`config.mk`:
```
export PLATFORM = ihp-sg13g2
export DESIGN_NAME = fetch_queue_flat
export DESIGN_NICKNAME = d
export VERILOG_FILES = /design/src/rtl/ppcpu_pkg.sv /design/src/rtl/fetch_queue_if.sv /design/src/rtl/fetch_fifo.sv /design/src/rtl/fetch_queue.sv /design/src/flat_wrapper.sv
export SDC_FILE = /design/constraint.sdc
export NUM_CORES = 1
export LEC_CHECK = 0
export BUFFER_PORTS_ARGS = -buffer_cell sg13g2_buf_2
export CAP_MARGIN = 25
export CORE_MARGIN = 35
export CORE_UTILIZATION = 40
export DETAILED_ROUTE_END_ITERATION = 6
export GPL_ROUTABILITY_DRIVEN = 0
export GPL_TIMING_DRIVEN = 0
export PLACE_DENSITY = 0.68
export SYNTH_ARGS = -nofsm -noshare
export SYNTH_HDL_FRONTEND = slang
export SYNTH_SLANG_ARGS = --single-unit
```
`constraint.sdc`:
```
create_clock -name CLK -period 4.75 [get_ports CLK]
set_clock_uncertainty 0.05 [all_clocks]
set_input_delay 0.7125 -clock CLK [delete_from_list [all_inputs] [get_ports CLK]]
set_output_delay 0.7125 -clock CLK [all_outputs]
set_load 0.01 [all_outputs]
```
`src/rtl/ppcpu_pkg.sv`:
```
// ppcpu_pkg: shared pipeline definitions.
// Holds the fetch queue defaults (reset PC, depth), the fetch controller
// state encodings and the queue entry layout.
package ppcpu_pkg;

  localparam logic [31:0] DEF_RESET_PC = 32'h0000_0000;
  localparam int          DEF_FQ_DEPTH = 4;

  // Fetch controller states (kept as plain constants for legacy users)
  localparam logic [1:0] S_IDLE = 2'd0;  // no request outstanding
  localparam logic [1:0] S_WAIT = 2'd1;  // request out, response wanted
  localparam logic [1:0] S_DROP = 2'd2;  // request out, response discarded

  // One queue entry: 96 bits
  typedef struct packed {
    logic [31:0] pc;
    logic [31:0] pc4;
    logic [31:0] inst;
  } fq_entry_t;

  // Sequential fetch address; 32-bit wrap is intentional
  function automatic logic [31:0] pc_plus4(input logic [31:0] pc);
    return pc + 32'd4;
  endfunction

endpackage

```
`src/rtl/fetch_queue_if.sv`:
```
// fetch_queue_if: instruction-memory bus and fetch->decode channel.
//   MemReq/MemAddr  : read request, held until MemAck
//   MemAck/MemData  : one-cycle completion with instruction word
//   F_Valid/F_PC/F_PC4/F_Inst : queue head toward IF_ID
//   D_Ready         : decode accepts the head this cycle
// master = fetch queue side, slave = memory/decode side.
interface fetch_queue_if;
  logic        MemReq;
  logic [31:0] MemAddr;
  logic        MemAck;
  logic [31:0] MemData;
  logic        F_Valid;
  logic [31:0] F_PC;
  logic [31:0] F_PC4;
  logic [31:0] F_Inst;
  logic        D_Ready;

  modport master (
    output MemReq, MemAddr, F_Valid, F_PC, F_PC4, F_Inst,
    input  MemAck, MemData, D_Ready
  );

  modport slave (
    input  MemReq, MemAddr, F_Valid, F_PC, F_PC4, F_Inst,
    output MemAck, MemData, D_Ready
  );
endinterface

```
`src/rtl/fetch_fifo.sv`:
```
// fetch_fifo: circular buffer of fetched {pc, pc4, inst} entries.
// Ports:
//   clk, rst        : clock, async active-high reset
//   i_push, i_din   : write entry at tail
//   i_pop           : advance head (ignored when empty)
//   i_flush         : empty the queue; wins over push/pop
//   o_head, o_valid : head entry (zero when empty) and non-empty flag
//   o_count         : occupied entries, 0..DEPTH
module fetch_fifo
  import ppcpu_pkg::*;
#(
  parameter int DEPTH = DEF_FQ_DEPTH,
  localparam int AW   = $clog2(DEPTH)
) (
  input  logic        clk,
  input  logic        rst,
  input  logic        i_push,
  input  logic        i_pop,
  input  logic        i_flush,
  input  fq_entry_t   i_din,
  output fq_entry_t   o_head,
  output logic        o_valid,
  output logic [AW:0] o_count
);

  fq_entry_t     r_mem [DEPTH];
  logic [AW-1:0] r_head, r_tail;
  logic [AW:0]   r_count;
  logic          w_push, w_pop;

  // Full-guard is belt-and-braces; the controller never issues when full
  assign w_push = i_push && (r_count != (AW+1)'(DEPTH));
  assign w_pop  = i_pop  && (r_count != '0);

  always_ff @(posedge clk or posedge rst) begin
    if (rst) begin
      r_head  <= '0;
      r_tail  <= '0;
      r_count <= '0;
    end else if (i_flush) begin
      r_head  <= '0;
      r_tail  <= '0;
      r_count <= '0;
    end else begin
      if (w_push) r_tail <= r_tail + 1'b1;  // power-of-two wrap
      if (w_pop)  r_head <= r_head + 1'b1;
      case ({w_push, w_pop})
        2'b10:   r_count <= r_count + 1'b1;
        2'b01:   r_count <= r_count - 1'b1;
        default: ;
      endcase
    end
  end

  // Data array needs no reset: outputs are masked while empty
  always_ff @(posedge clk) begin
    if (w_push && !i_flush) r_mem[r_tail] <= i_din;
  end

  assign o_valid = (r_count != '0);
  assign o_head  = o_valid ? r_mem[r_head] : '0;
  assign o_count = r_count;

endmodule

```
`src/rtl/fetch_queue.sv`:
```
// fetch_queue: instruction fetch controller plus decoupling queue.
// Ports:
//   CLK, RST    : clock, async active-high reset
//   Redirect    : taken branch/jump pulse from MEM
//   RedirTarget : new fetch address (low 2 bits dropped)
//   bus         : memory request/response and head-of-queue channel
//   QCount      : queue occupancy
// One request at a time; a slot is reserved before issue, so a returning
// word always has room. A redirect with a request in flight moves to DROP
// so the stale response is swallowed when it arrives.
module fetch_queue
  import ppcpu_pkg::*;
#(
  parameter logic [31:0] RESET_PC = DEF_RESET_PC,
  parameter int          FQ_DEPTH = DEF_FQ_DEPTH,
  localparam int         CW       = $clog2(FQ_DEPTH) + 1
) (
  input  logic          CLK,
  input  logic          RST,
  input  logic          Redirect,
  input  logic [31:0]   RedirTarget,
  fetch_queue_if.master bus,
  output logic [CW-1:0] QCount
);

  logic [1:0]    r_state;
  logic          r_mem_req;
  logic [31:0]   r_mem_addr;
  logic [31:0]   r_fetch_pc;

  logic [31:0]   w_redir_pc;
  logic          w_push, w_pop;
  logic [CW-1:0] w_count;
  fq_entry_t     w_entry, w_head;
  logic          w_valid;

  assign w_redir_pc = {RedirTarget[31:2], 2'b00};
  assign w_push     = (r_state == S_WAIT) && bus.MemAck && !Redirect;
  assign w_pop      = w_valid && bus.D_Ready;
  assign w_entry    = '{pc: r_fetch_pc, pc4: pc_plus4(r_fetch_pc), inst: bus.MemData};

  fetch_fifo #(.DEPTH(FQ_DEPTH)) u_fifo (
    .clk     (CLK),
    .rst     (RST),
    .i_push  (w_push),
    .i_pop   (w_pop),
    .i_flush (Redirect),
    .i_din   (w_entry),
    .o_head  (w_head),
    .o_valid (w_valid),
    .o_count (w_count)
  );

  always_ff @(posedge CLK or posedge RST) begin
    if (RST) begin
      r_state    <= S_IDLE;
      r_mem_req  <= 1'b0;
      r_mem_addr <= '0;
      r_fetch_pc <= RESET_PC;
    end else begin
      case (r_state)
        S_IDLE: begin
          // MemAck is ignored here; a redirect only retargets
          if (Redirect) begin
            r_fetch_pc <= w_redir_pc;
          end else if (w_count < CW'(FQ_DEPTH)) begin
            r_state    <= S_WAIT;
            r_mem_req  <= 1'b1;
            r_mem_addr <= r_fetch_pc;
          end
        end
        S_WAIT: begin
          if (bus.MemAck) begin
            r_state    <= S_IDLE;
            r_mem_req  <= 1'b0;
            r_fetch_pc <= Redirect ? w_redir_pc : pc_plus4(r_fetch_pc);
          end else if (Redirect) begin
            // Request cannot be retracted; keep MemReq up and drop the reply
            r_state    <= S_DROP;
            r_fetch_pc <= w_redir_pc;
          end
        end
        S_DROP: begin
          if (Redirect) r_fetch_pc <= w_redir_pc;
          if (bus.MemAck) begin
            r_state   <= S_IDLE;
            r_mem_req <= 1'b0;
          end
        end
        default: begin
          r_state   <= S_IDLE;
          r_mem_req <= 1'b0;
        end
      endcase
    end
  end

  assign bus.MemReq  = r_mem_req;
  assign bus.MemAddr = r_mem_addr;
  assign bus.F_Valid = w_valid;
  assign bus.F_PC    = w_head.pc;
  assign bus.F_PC4   = w_head.pc4;
  assign bus.F_Inst  = w_head.inst;
  assign QCount      = w_count;

endmodule

```
`src/flat_wrapper.sv`:
```
// flat-port wrapper written by rule: the top's interface ports become plain ports
module fetch_queue_flat import ppcpu_pkg::*;
#(
  parameter logic [31:0] RESET_PC = DEF_RESET_PC,
  parameter int          FQ_DEPTH = DEF_FQ_DEPTH,
  localparam int         CW       = $clog2(FQ_DEPTH) + 1
)
  (CLK, RST, Redirect, RedirTarget, QCount, bus_MemReq, bus_MemAddr, bus_F_Valid, bus_F_PC, bus_F_PC4, bus_F_Inst, bus_MemAck, bus_MemData, bus_D_Ready);
  fetch_queue_if bus_i ();
  input  logic CLK;
  input  logic RST;
  input  logic Redirect;
  input  logic [31:0] RedirTarget;
  output logic [CW-1:0] QCount;
  output wire logic [$bits(bus_i.MemReq)-1:0] bus_MemReq;
  output wire logic [$bits(bus_i.MemAddr)-1:0] bus_MemAddr;
  output wire logic [$bits(bus_i.F_Valid)-1:0] bus_F_Valid;
  output wire logic [$bits(bus_i.F_PC)-1:0] bus_F_PC;
  output wire logic [$bits(bus_i.F_PC4)-1:0] bus_F_PC4;
  output wire logic [$bits(bus_i.F_Inst)-1:0] bus_F_Inst;
  input wire logic [$bits(bus_i.MemAck)-1:0] bus_MemAck;
  input wire logic [$bits(bus_i.MemData)-1:0] bus_MemData;
  input wire logic [$bits(bus_i.D_Ready)-1:0] bus_D_Ready;
  assign bus_MemReq = bus_i.MemReq;
  assign bus_MemAddr = bus_i.MemAddr;
  assign bus_F_Valid = bus_i.F_Valid;
  assign bus_F_PC = bus_i.F_PC;
  assign bus_F_PC4 = bus_i.F_PC4;
  assign bus_F_Inst = bus_i.F_Inst;
  assign bus_i.MemAck = bus_MemAck;
  assign bus_i.MemData = bus_MemData;
  assign bus_i.D_Ready = bus_D_Ready;
  fetch_queue #(.RESET_PC(RESET_PC), .FQ_DEPTH(FQ_DEPTH)) u_core (.CLK(CLK), .RST(RST), .Redirect(Redirect), .RedirTarget(RedirTarget), .bus(bus_i), .QCount(QCount));
endmodule
```
* Word level (Yosys, flattened, before mapping)
Memories as Yosys holds them, arrays and structs flattened. Cells that the tools add are included.
Word-level totals: register bits 74, RAM bits 384, output and inout port bits 133, logic and storage cells 66, memories kept 1
Operators by class: add/sub/neg operators 5, $lt $le $gt $ge 1, eq/ne operators 10, multiplexer cells 23, bitwise operators 1, reductions and logical operators 18
Memories:
- u_core.u_fifo.r_mem | words 4, width 96, rd ports 1, clocked after Yosys merged registers in 0, write ports 1, line fetch_fifo.sv:26 | fq_entry_t r_mem [DEPTH];
Operators with widths (number):
- 32-bit two-way mux | 3
- 96-bit two-way mux | 1
- 32-bit one-hot mux with 2 select lines | 1
- 32-bit by 3-bit adder with 32-bit output (second input constant) | 1
- 2-bit two-way mux | 9
- 1-bit logical AND | 6
- 3-bit != test (second input constant) | 2
- 2-bit one-hot mux with 3 select lines | 1
- 3-bit one-hot mux with 2 select lines | 1
- 3-bit AND reduction | 2
- 2-bit nonzero test | 3
- 3-bit nonzero test | 2
- 1-bit two-way mux | 5
- 2-bit by 1-bit adder with 2-bit output (second input constant) | 2
- 2-bit by 1-bit == test with 1-bit output (second input constant) | 2
- 2-bit == test (second input constant) | 2
- 2-bit by 1-bit != test with 1-bit output (second input constant) | 2
- 2-bit != test (second input constant) | 2
- 4-bit AND reduction | 1
- 2-bit OR reduction | 2
- 3-bit by 1-bit adder with 3-bit output (second input constant) | 1
- 3-bit < comparator (second input constant) | 1
- 3-bit two-way mux | 1
- 3-bit by 1-bit subtractor with 3-bit output (second input constant) | 1
- other kinds (4) | 4

* Logic depth before layout (Yosys ltp)
Gate-level depths: netlist of run 1.
depth in word-level cells 7, mapped depth 11, mapped depth without buffers 5

* Hierarchy
A second synthesis of run 1 with hierarchy kept.
Unflattened totals: cells, all modules 1476, area total of the unflattened synthesis 39319.1 µm²
Modules (own cells, without submodules):
- fetch_fifo | instances 1, cells an instance 1096, area an instance 32651.9 µm²
- fetch_queue | instances 1, cells an instance 380, area an instance 6667.2 µm²

* Least setup slack after synthesis of run 1
OpenSTA, ideal clock, no wires.
path type reg-to-output, start register u_core.u_fifo.r_head[0], end output port bus_F_PC4[0], arrival 1.262 ns, required time 3.988 ns, slack 2.726 ns, cell stages (with the launch flop) 7, buffers on the path 4, cell sequence dfrbpq_1 -> buf_1 -> buf_1 -> buf_2 -> mux4_1 -> nor2b_1 -> buf_1
Between the ends: word-level cells in the longest chain between the ends 2
RTL lines:
- start, declared | line fetch_fifo.sv:27 | logic [AW-1:0] r_head, r_tail;
- start signal, assigned | line fetch_fifo.sv:46 | if (w_pop) r_head <= r_head + 1'b1;
- memory read 4 x 96 bit
- 96-bit two-way mux | line fetch_fifo.sv:61 | assign o_head = o_valid ? r_mem[r_head] : '0;
- end, declared | line flat_wrapper.sv:19 | output wire logic [$bits(bus_i.F_PC4)-1:0] bus_F_PC4;
Every way passes these cells.

* Worst setup path in the final report of run 1
start register u_core.u_fifo.r_head[0], end output port bus_F_PC[14]
Between the ends: word-level cells in the longest chain between the ends 2
RTL lines:
- memory read 4 x 96 bit
- 96-bit two-way mux | line fetch_fifo.sv:61
- end, declared | line flat_wrapper.sv:18 | output wire logic [$bits(bus_i.F_PC)-1:0] bus_F_PC;
Every way passes these cells.

==> impl_results.md, run 1 <==
* Routed Antenna Nets at 0
* RSZ-0062 raised after global routing: false
* Syn Inst Count at ~1,800
* Die Ht at roughly 380 um
* Ys Warns at 1
* Maximum vdd drop at roughly 8.2 mV
* Max FO, Critical Path at 8
* Net count, final at 2,627
* Final Max Slew Viols at 0
* Final Power at around 11 mW
* Pins over their fanout limit at 1
* CTS hold repair buffers at 0
* Lkg Pwr at 3360 nW
* Hold Path End: u_core.u_fifo.r_mem[3][58]
* DIE AREA at around 0.15 mm^2
* Yosys cell types at 33
* Row count at just over 80
* Hold path depth at 2
* Root buf cell: buf_16
* DRC viols at 0
* Post-CTS sizing at 0
* First-pass GRT wire length at roughly 140,000 um
* Core area at ~0.097 mm^2
* Global-route usage over all layers at 0.0812
* CP Class: register to output pin
* Initial antenna violation count at 0
* CTS Sinks at 450
* Tightest Pin Transition at around 0.5 ns
* Critical Path RT at about 4 ns
* TritonRoute pass-1 iters at 4
* Well Taps at 0
* Share of layout cells above drive strength 1 at 0.146
* Port-buffer cells at 198
* Final min period at 3.28 ns
* Hold path start: u_core.u_fifo.r_mem[3][58]
* Xor-xnor portion of the synthesized cell area at 0.0115
* Main combinational cell family by area after synthesis: multiplexers
* Psw at 1.88 mW
* CTS HTree Levels at 4
* Final hold viol count at 0
* Reg power frac at 0.554
* Cell internal pwr at a little over 9 mW
* Clock tree buffer depth at 3
* Clk slew on worst S/H paths at 0.02 ns
* Final Core Density at 0.501
* Combinational power share at 0.107
* Largest net degree at the start of global routing at 17
* Diode count at 0
* Setup ws final at 1.47 ns
* Post-Syn Area at 0.0392 mm^2
* Power per Cell Area at 226 mW/mm^2
* Sw frac at 0.171
* Max cap viols at 0
* Fraction of the mapped netlist area in simple logic gates at 0.0962
* Setup TNS at 0 ns
* Outcome: finished with violations
* Synth Register Bits at 450
* Worst R2R Start: u_core.r_state[1]
* Vias in the first global route at ~17,000
* Worst-Skew Late Latency at between 0.3 and 0.4 ns
* Post-CTS Setup Inserts at 0
* Startpoint types: register
* Sequential area share after synthesis at 0.563
* Relative slew slack at 0.800
* DR WL/cell at between 30 and 40 um
* Post-route cell area at roughly 0.048 mm^2
* Vias after detailed routing at around 16,000
* Multiplexer share of the synthesized area at 0.215
* Clock share of power at 0.339
* Failing checks: max-fanout violations
* GRT Residual Overflow at 0
* Fmax at ~300 MHz
* FF-to-FF setup slack at 2.11 ns
* Critical R2R Capture: u_core.u_fifo.r_mem[0][81]
* Starting Density at 0.404
* Routed WL at between 90,000 and 100,000 um
* TritonCTS clock tree: done
* Compound-Gate Fraction of Synth Area at 0.0631
* Die Width at roughly 380 um
* Post-Syn Area per Cell at 22.3 um^2
* Iteration-0 DRC Markers at 794
* WP data arrival at roughly 2.5 ns
* Total CTS buffers at 74
* Post-DR vias/cell at approximately 6
* Crit. End Element: output pin
* Post-DP HPWL at approximately 75,000 um
* Worst reg-to-reg path cell count at 13
* Layout area overhead at 23.9%
* Tcrit/Tclk final at 0.691
* Worst hold path class: register to register
* Pre-CTS setup slack at roughly 1.6 ns
* Dpl cell area at between 0.04 and 0.05 mm^2
* # IOs at about 200
* Main synth FF type: dfrbpq_1
* Final setup violation count at 0
==> area by class of cell <==
type	instances	area [um^2]
inverter	22	120
buffer	187	1890
multi-input combinational	1097	15100
fill	5251	48400
tie	376	2730
timing repair buffer	350	2900
clock buffer	82	3720
sequential	450	22000
==> power groups by stage <==
stage | combinational, mW | clock [mW] | sequential (mW)
floorplan | 0.842 | 0 | 6.05
global placement | 1.11 | 0 | 6.08
detailed placement | 1.17 | 0 | 6.10
CTS | 1.18 | 3.73 | 6.07
global route | 1.27 | 3.86 | 6.10
finish | 1.17 | 3.71 | 6.07
==> metal layers <==
layer / wire [um] / global-route usage
Metal4: 3490 / 0.00326
Metal5: 50 / 0
Metal3: 42300 / 0.133
Metal2: 48100 / 0.195
==> critical path, stage by stage (launching register included) <==
cell      delay (ns)
dfrbpq_1        0.17
buf_1           0.18
buf_1           0.17
buf_1           0.40
buf_2           0.22
buf_1           0.42
mux4_1          0.28
nor2b_1         0.21
buf_2           0.14
==> worst max path at each step <==
stage,cells past startpoint,slack (ns),to,startpoint
CTS,8,1.35,bus_F_PC[14],u_core.u_fifo.r_head[0]
floorplan,1,2.49,u_core.bus.MemAddr[0],RST
detailed placement,13,1.59,u_core.u_fifo.r_mem[0][76],bus_MemAck
finish,8,1.47,bus_F_PC[14],u_core.u_fifo.r_head[0]
global placement,2,1.69,u_core.bus.MemAddr[26],RST
global route,8,1.24,bus_F_PC[14],u_core.u_fifo.r_head[0]
==> cells in the mapped netlist, types with 2 or more instances <==
master	count	share of area
a21o_1	6	0.0019
a21oi_1	58	0.013
a221oi_1	9	0.0033
a22oi_1	18	0.0050
and2_1	21	0.0049
and3_1	6	0.0019
and4_1	6	0.0022
buf_1	94	0.017
buf_16	3	0.0035
buf_2	59	0.014
buf_4	22	0.0082
buf_8	9	0.0054
dfrbpq_1	450	0.56
inv_1	22	0.0031
mux2_1	265	0.12
mux4_1	94	0.091
nand2_1	155	0.029
nand2b_1	11	0.0025
nand3_1	33	0.0076
nand4_1	23	0.0064
nor2_1	68	0.013
nor2b_1	101	0.023
nor3_1	11	0.0025
nor4_1	5	0.0014
o21ai_1	170	0.039
or3_1	2	0.00065
xnor2_1	15	0.0056
xor2_1	16	0.0059
==> registers in the layout, indices dropped and copies added, names as in the netlist <==
signal / count
u_core.u_fifo.r_head: 2
u_core.r_fetch_pc: 32
u_core.u_fifo.r_tail: 2
u_core.u_fifo.r_mem: 376
u_core.bus.MemAddr: 32
u_core.r_state: 2
u_core.bus.MemReq: 1
u_core.u_fifo.o_count: 3
==> cells by family (layout without fill, tap and decap cells) <==
logic type	Yosys count	after routing
flip-flops	450	450
AND/OR/NAND/NOR	445	445
multiplexers	360	360
AO/OA/AOI/OAI	261	261
buffers and inverters	209	641
XOR/XNOR	31	31
other	1	376
==> cell usage in the layout, fill, tap and decap left out, types with 16 or more instances in the layout <==
master	n
a21oi_1	58
a22oi_1	18
and2_1	21
buf_1	246
buf_16	85
buf_2	257
buf_4	22
dfrbpq_1	450
inv_1	22
mux2_1	265
mux4_1	94
nand2_1	155
nand3_1	33
nand4_1	23
nor2_1	68
nor2b_1	101
o21ai_1	170
tiehi	376
xor2_1	16
==> through the flow <==
stage | hold slack (ns) | instances
4_1_cts | 0.233 | 2564
5_1_grt | 0.242 | 2564
3_5_place_dp | 0.227 | 2482
3_3_place_gp | 0.220 | 2330
6_report | 0.231 | 2564
2_1_floorplan | 0.212 | 2132
(Power assumes the default switching activity.)
==> inputs of run 2 (changes only) <==
--- a/config.mk
+++ b/config.mk
@@ -5,6 +5,7 @@
 export SDC_FILE = /design/constraint.sdc
 export NUM_CORES = 1
 export LEC_CHECK = 0
+export ABC_AREA = 1
 export BUFFER_PORTS_ARGS = -buffer_cell sg13g2_buf_2
 export CAP_MARGIN = 25
 export CORE_MARGIN = 35
==> constraint.sdc (replaced) <==
create_clock -name CLK -period 3.2 [get_ports CLK]
set_clock_uncertainty 0.05 [all_clocks]
set_input_delay 0.48 -clock CLK [delete_from_list [all_inputs] [get_ports CLK]]
set_output_delay 0.48 -clock CLK [all_outputs]
set_load 0.01 [all_outputs]
==> impl_results.md, run 2 <==
* GRT Residual Overflow at 0
* TritonCTS clock tree: done
* Max FO, Critical Path at 8
* # IOs at 202
* Vias after detailed routing at ~20,000
* Synth cell count leaders: a21oi_1 (459), dfrbpq_1 (450), o21ai_1 (322)
* Yosys top cell area share at 0.557
* Register area at 0.0220 mm^2
* Post-DP HPWL at 88,200 um
* Largest net degree at the start of global routing at 17
* Net count, final at 3,480
* GRT Metal4 Usage at 0.00282
* Crit. End Element: output pin
* Port-buffer cells at ~200
* Final min period at 2.94 ns
* DRC viols at 0
* Outcome: finished with violations
* Reg with most FFs: u_core.u_fifo.r_mem
* Worst reg-to-reg path cell count at 15
* Row count at 82
* DR WL/cell at 32.4 um
* Sw frac at 0.281
* Dpl cell area at approximately 0.045 mm^2
* Post-Syn Area per Cell at 15.4 um^2
* Power per Cell Area at 443 mW/mm^2
* Failing checks: max-fanout violations
* Relative slew slack at 0.840
* Commonest cells after routing, fill and taps aside: a21oi_1 (459), dfrbpq_1 (450), tiehi (376), buf_1 (355), o21ai_1 (322)
* Area leader, netlist: dfrbpq_1
* Iteration-0 DRC Markers at roughly 1,300
* Die Width at roughly 380 um
* Final hold viol count at 0
* CP Class: register to output pin
* Final setup violation count at 0
* Psw at roughly 6.1 mW
* Combinational power share at 0.275
* Layout area overhead at 24.3%
* Clock share of power at 0.254
* Starting Density at 0.406
* Initial antenna violation count at 0
* Fmax at roughly 340 MHz
* Ranking of synthesized cells by area: dfrbpq_1 (56%), a21oi_1 (11%), o21ai_1 (7.4%)
* Final Core Density at 0.505
* Total CTS buffers at 74
* Commonest non-fill, non-tap cell in the layout: a21oi_1
* Cell internal pwr at between 15 and 20 mW
* Final Max Slew Viols at 0
* Worst-Skew Late Latency at ~0.33 ns
* Reg power frac at 0.471
* Setup TNS at 0 ns
* First-pass GRT wire length at approximately 160,000 um
* Lkg Pwr at between 3000 and 4000 nW
* Well Taps at 0
* Max cap viols at 0
* Routed Antenna Nets at 0
* Hold path depth at 2
* GR Metal2 Demand/Resource at 0.217
* Diode count at 0
* Share of layout cells above drive strength 1 at 0.102
* Core area at 0.0975 mm^2
* Max reg flops at ~380
* TritonRoute pass-1 iters at 4
* RSZ-0062 raised after global routing: false
* Critical Path RT at around 2.7 ns
* Maximum vdd drop at a little over 7 mV
* Routed WL at between 100,000 and 150,000 um
* Startpoint types: register
* Worst hold path class: register to register
* Clock tree buffer depth at 3
* GRT busiest layer: Metal2
* DIE AREA at 0.148 mm^2
* Sequential area share after synthesis at 0.557
* Post-DR vias/cell at slightly below 6
* Synth Register Bits at 450
* Vias in the first global route at 20,061
* Syn Inst Count at between 2,000 and 3,000
* CTS Sinks at 450
* Clk slew on worst S/H paths at 0.02 ns
* Ys Warns at 1
* Die Ht at about 380 um
* Root buf cell: buf_16
* Main synth FF type: dfrbpq_1
* WP data arrival at approximately 2.4 ns
* Pins over their fanout limit at 1
* Tcrit/Tclk final at 0.918
* Post-Syn Area at 0.0396 mm^2
* Metal3 GRT Util at 0.164
* CTS hold repair buffers at 0
* Global-route usage over all layers at 0.0948
* Post-route cell area at between 0.04 and 0.05 mm^2
* Tightest Pin Transition at 0.402 ns
* Count leader, synth: a21oi_1
* # fillers at between 5,000 and 6,000
* Area of the multi-input gates at around 0.015 mm^2
* CTS HTree Levels at 4
* Yosys cell types at 28
run 2: cell count changes after synthesis, moves of 103 or more:
cell,previous run,this run
mux2_1,265,9
nand2_1,155,258
o21ai_1,170,322
nand2b_1,11,165
nor2_1,68,264
inv_1,22,222
a21oi_1,58,459
run 2: what timing repair did:
| item | CTS | global route |
|---|---|---|
| gates resized for setup | 0 | 2 |
| endpoints found under the setup margin | 0 | 38 |
| setup buffers | 0 | 0 |
run 2: stage by stage:
| step | hold WS [ns] | power [mW] | setup slack (ns) | instances |
|---|---|---|---|---|
| after floorplan | 0.216 | 13.5 | 1.17 | 2948 |
| after global placement | 0.222 | 16.0 | 0.253 | 3145 |
| after detailed placement | 0.229 | 16.4 | -0.259 | 3335 |
| after CTS | 0.184 | 21.9 | 0.0341 | 3417 |
| after global routing | 0.222 | 22.8 | 0.0179 | 3417 |
| final | 0.235 | 21.8 | 0.262 | 3417 |
run 2: worst paths after layout:
kind | from | endpoint | slack, ns
setup / recovery | u_core.u_fifo.o_count[0] | bus_F_PC4[0] | 0.26
hold / removal | u_core.u_fifo.r_mem[0][9] | u_core.u_fifo.r_mem[0][9] | 0.23
setup reg to reg | u_core.r_state[0] | u_core.u_fifo.r_mem[0][31] | 0.37
hold reg to reg | u_core.u_fifo.r_mem[0][9] | u_core.u_fifo.r_mem[0][9] | 0.23
max in group asynchronous | RST | u_core.u_fifo.o_count[2] | 1.78
min in group asynchronous | RST | u_core.r_state[0] | 0.77
run 2: final cells by class:
cell class | count | area share
Sequential cell | 450 | 0.448
Multi-Input combinational cell | 1675 | 0.296
Tie cell | 376 | 0.0554
Inverter | 227 | 0.0254
Buffer | 220 | 0.0359
Clock buffer | 82 | 0.0756
Timing Repair Buffer | 387 | 0.0643
run 2: cell families (layout without fill, tap and decap cells):
group,Yosys count,after routing,share of synthesized area
AOI/OAI and AO/OA,804,804,0.186
xor gates and xnor gates,16,16,0.00586
buffers and inverters,447,916,0.0761
DFF,450,450,0.557
muxes,9,9,0.00412
other,1,376,0.000183
and+or+nand+nor,846,846,0.171
run 2: worst max-delay path: stages (launching register included):
cell and delay, ns:
dfrbpq_1 0.17, buf_1 0.09, nor2_1 0.14, nand2_1 0.16, inv_1 0.21, buf_1 0.18
buf_1 0.31, buf_1 0.20, buf_1 0.24, a21oi_1 0.19, buf_1 0.11, buf_2 0.08
run 2: layer usage:
| layer | part of all wire | up-vias | routed length, um |
|---|---|---|---|
| Metal1 | - | 10129 | - |
| Metal2 | 0.48 | 9227 | 53400 |
| Metal3 | 0.47 | 586 | 52200 |
| Metal4 | 0.042 | 24 | 4680 |
| Metal5 | 0.0023 | - | 257 |
run 2: power groups by stage:
stage / Clock (mW) / Combinational [mW] / Sequential (mW)
6_report: 5.53 / 5.99 / 10.3
5_1_grt: 5.75 / 6.72 / 10.4
4_1_cts: 5.54 / 6.09 / 10.3
3_5_place_dp: 0 / 6.04 / 10.3
3_3_place_gp: 0 / 5.74 / 10.3
2_1_floorplan: 0 / 3.30 / 10.2
==> inputs of run 3 (changes only) <==
--- a/config.mk
+++ b/config.mk
@@ -6,10 +6,11 @@
 export NUM_CORES = 1
 export LEC_CHECK = 0
 export ABC_AREA = 1
-export BUFFER_PORTS_ARGS = -buffer_cell sg13g2_buf_2
+export BUFFER_PORTS_ARGS = -buffer_cell sg13g2_buf_1
 export CAP_MARGIN = 25
 export CORE_MARGIN = 35
 export CORE_UTILIZATION = 40
+export CTS_BUF_LIST = sg13g2_buf_8
 export DETAILED_ROUTE_END_ITERATION = 6
 export GPL_ROUTABILITY_DRIVEN = 0
 export GPL_TIMING_DRIVEN = 0
==> impl_results.md, run 3 (synthesis results as in run 2) <==
* TritonCTS clock tree: done
* Power per Cell Area at 412 mW/mm^2
* Clk slew on worst S/H paths at around 0.03 ns
* Outcome: finished with violations
* Total CTS buffers at between 70 and 80
* GRT Residual Overflow at 0
* Pins over their fanout limit at 1
* CTS Sinks at 450
* Maximum vdd drop at slightly above 10 mV
* CTS HTree Levels at 4
* Final hold slack at between 0.2 and 0.25 ns
* Final hold viol count at 0
* RSZ-0062 raised after global routing: false
* Root buf cell: buf_8
* Slowest CP cell: buf_1
* Net count, final at ~3,500
* # IOs at 202
* Critical Path RT at approximately 3.4 ns
* Post-CTS Setup Inserts at 0
* Routed WL at 109,000 um
* Share of layout cells above drive strength 1 at 0.0448
* Final setup violation count at 0
* Worst-Skew Late Latency at 0.36 ns
* Failing checks: max-fanout violations
* Fmax at 336 MHz
* Global-route usage over all layers at 0.0945
* Lkg Pwr at around 3400 nW
* Iteration-0 DRC Markers at between 1,000 and 1,500
* Commonest non-fill, non-tap cell in the layout: buf_1
* Die Ht at ~380 um
* Layout area overhead at 18.8%
* Relative slew slack at 0.829
* Post-DP HPWL at ~88,000 um
* Delay-heaviest family, CP: buffers and inverters
* Post-DR vias/cell at just under 6
* Reg with most FFs: u_core.u_fifo.r_mem
* Startpoint types: register
* Max reg flops at ~380
* CP cell instances: buf_2, inv_2, nor2_1, inv_1, nor2_2, nand2_1, nor2_1, inv_1, nor2_1, buf_2, buf_4, buf_1, buf_2, buf_1, nor2_1, a21oi_1
* Diode count at 0
* WP data arrival at 3.15 ns
* Final Core Density at 0.483
* Vias after detailed routing at roughly 20,000
* Core area at slightly below 0.1 mm^2
* Port-buffer cells at just under 200
* Initial antenna violation count at 0
* CP Class: register to register
* Max cap viols at 0
* DR WL/cell at approximately 32 um
* TritonRoute pass-1 iters at 5
* Die Width at about 380 um
* Most used cell, CP: nor2_1
* Largest net degree at the start of global routing at 17
* Crit. End Element: register
* Final Max Slew Viols at 0
* Commonest cells after routing, fill and taps aside: buf_1 (550), a21oi_1 (458), dfrbpq_1 (450), tiehi (376), o21ai_1 (322)
* Starting Density at 0.406
* Row count at between 80 and 90
* Final Power at 19.4 mW
* Well Taps at 0
* Clock tree buffer depth at 3
* First-pass GRT wire length at around 160,000 um
* Tcrit/Tclk final at 0.929
* Tightest Pin Transition at ~0.43 ns
* Metal4 WL post-DR at about 4800 um
* Routed Antenna Nets at 0
* DRC viols at 0
* Bufs and invs on worst path at 9
* Max incr delay on CP at roughly 0.33 ns
* DR WL Metal3 at approximately 52,000 um
* Vias in the first global route at around 20,000
* # fillers at a little under 6,000
* Worst hold path class: register to register
* Max FO, Critical Path at 8
* DIE AREA at approximately 0.15 mm^2
* Final min period at just under 3 ns
* Metal2 wire length at ~52,000 um
[run 3: changes by cell type in the layout (fill, tap and decap cells not counted), sizes merged]
cell / delta
inv: +2
buf: -2
[run 3: worst min-delay path: cells and delay by family (launching register included)]
kind	cells	cell delay, ns
AO/OA/AOI/OAI	1	0.04
AND/OR/NAND/NOR	1	0.04
flip-flops	1	0.17
[run 3: repair_timing]
item                                    CTS  global route
hold endpoints to repair                  0             0
resized for setup                         0             3
hold buffers                              0             0
endpoints found under the setup margin    0           115
[run 3: metal layers]
| layer | global-route usage | up-vias | part of all wire |
|---|---|---|---|
| Metal3 | 0.165 | 534 | 0.48 |
| Metal2 | 0.215 | 9128 | 0.48 |
| Metal4 | 0.00224 | 10 | 0.044 |
| Metal1 | - | 10116 | - |
| Metal5 | 0 | - | 0.0015 |
[run 3: final timing paths]
kind / start / to / slack, ns / cells past startpoint
hold reg to reg: u_core.bus.MemAddr[10] / u_core.bus.MemAddr[10] / 0.24 / 2
hold / removal: u_core.bus.MemAddr[10] / u_core.bus.MemAddr[10] / 0.24 / 2
max in group asynchronous: RST / u_core.u_fifo.o_count[0] / 1.82 / 6
setup reg to reg: u_core.r_state[0] / u_core.u_fifo.r_mem[1][64] / 0.23 / 16
min in group asynchronous: RST / u_core.r_fetch_pc[30] / 0.71 / 4
setup / recovery: u_core.r_state[0] / u_core.u_fifo.r_mem[1][64] / 0.23 / 16
[run 3: where the power goes]
group	total, mW	internal (mW)	switching [mW]
Clock	3.38	1.87	1.51
Combinational	5.76	1.93	3.83
Sequential	10.3	9.80	0.458
Total	19.4	13.6	5.80
[run 3: cell type report]
cell class / count / area [um^2] / share of cell area
inverter: 227 / 1250 / 0.0265
multi-input combinational: 1675 / 14500 / 0.309
sequential: 450 / 22000 / 0.468
tie: 376 / 2730 / 0.0580
timing repair buffer: 386 / 2800 / 0.0596
clock buffer: 81 / 1910 / 0.0406
clock inverter: 2 / 18.1 / 0.000385
buffer: 220 / 1770 / 0.0375
[run 3: through the flow]
stage | instances | area [um^2] | TNS (ns) | worst slack [ns]
3_3_place_gp | 3145 | 43800 | 0 | 0.249
4_1_cts | 3417 | 47100 | 0 | 0.109
5_1_grt | 3417 | 47100 | 0 | 0.00352
2_1_floorplan | 2948 | 42300 | 0 | 1.17
3_5_place_dp | 3334 | 45100 | -6.09 | -0.175
6_report | 3417 | 47100 | 0 | 0.228
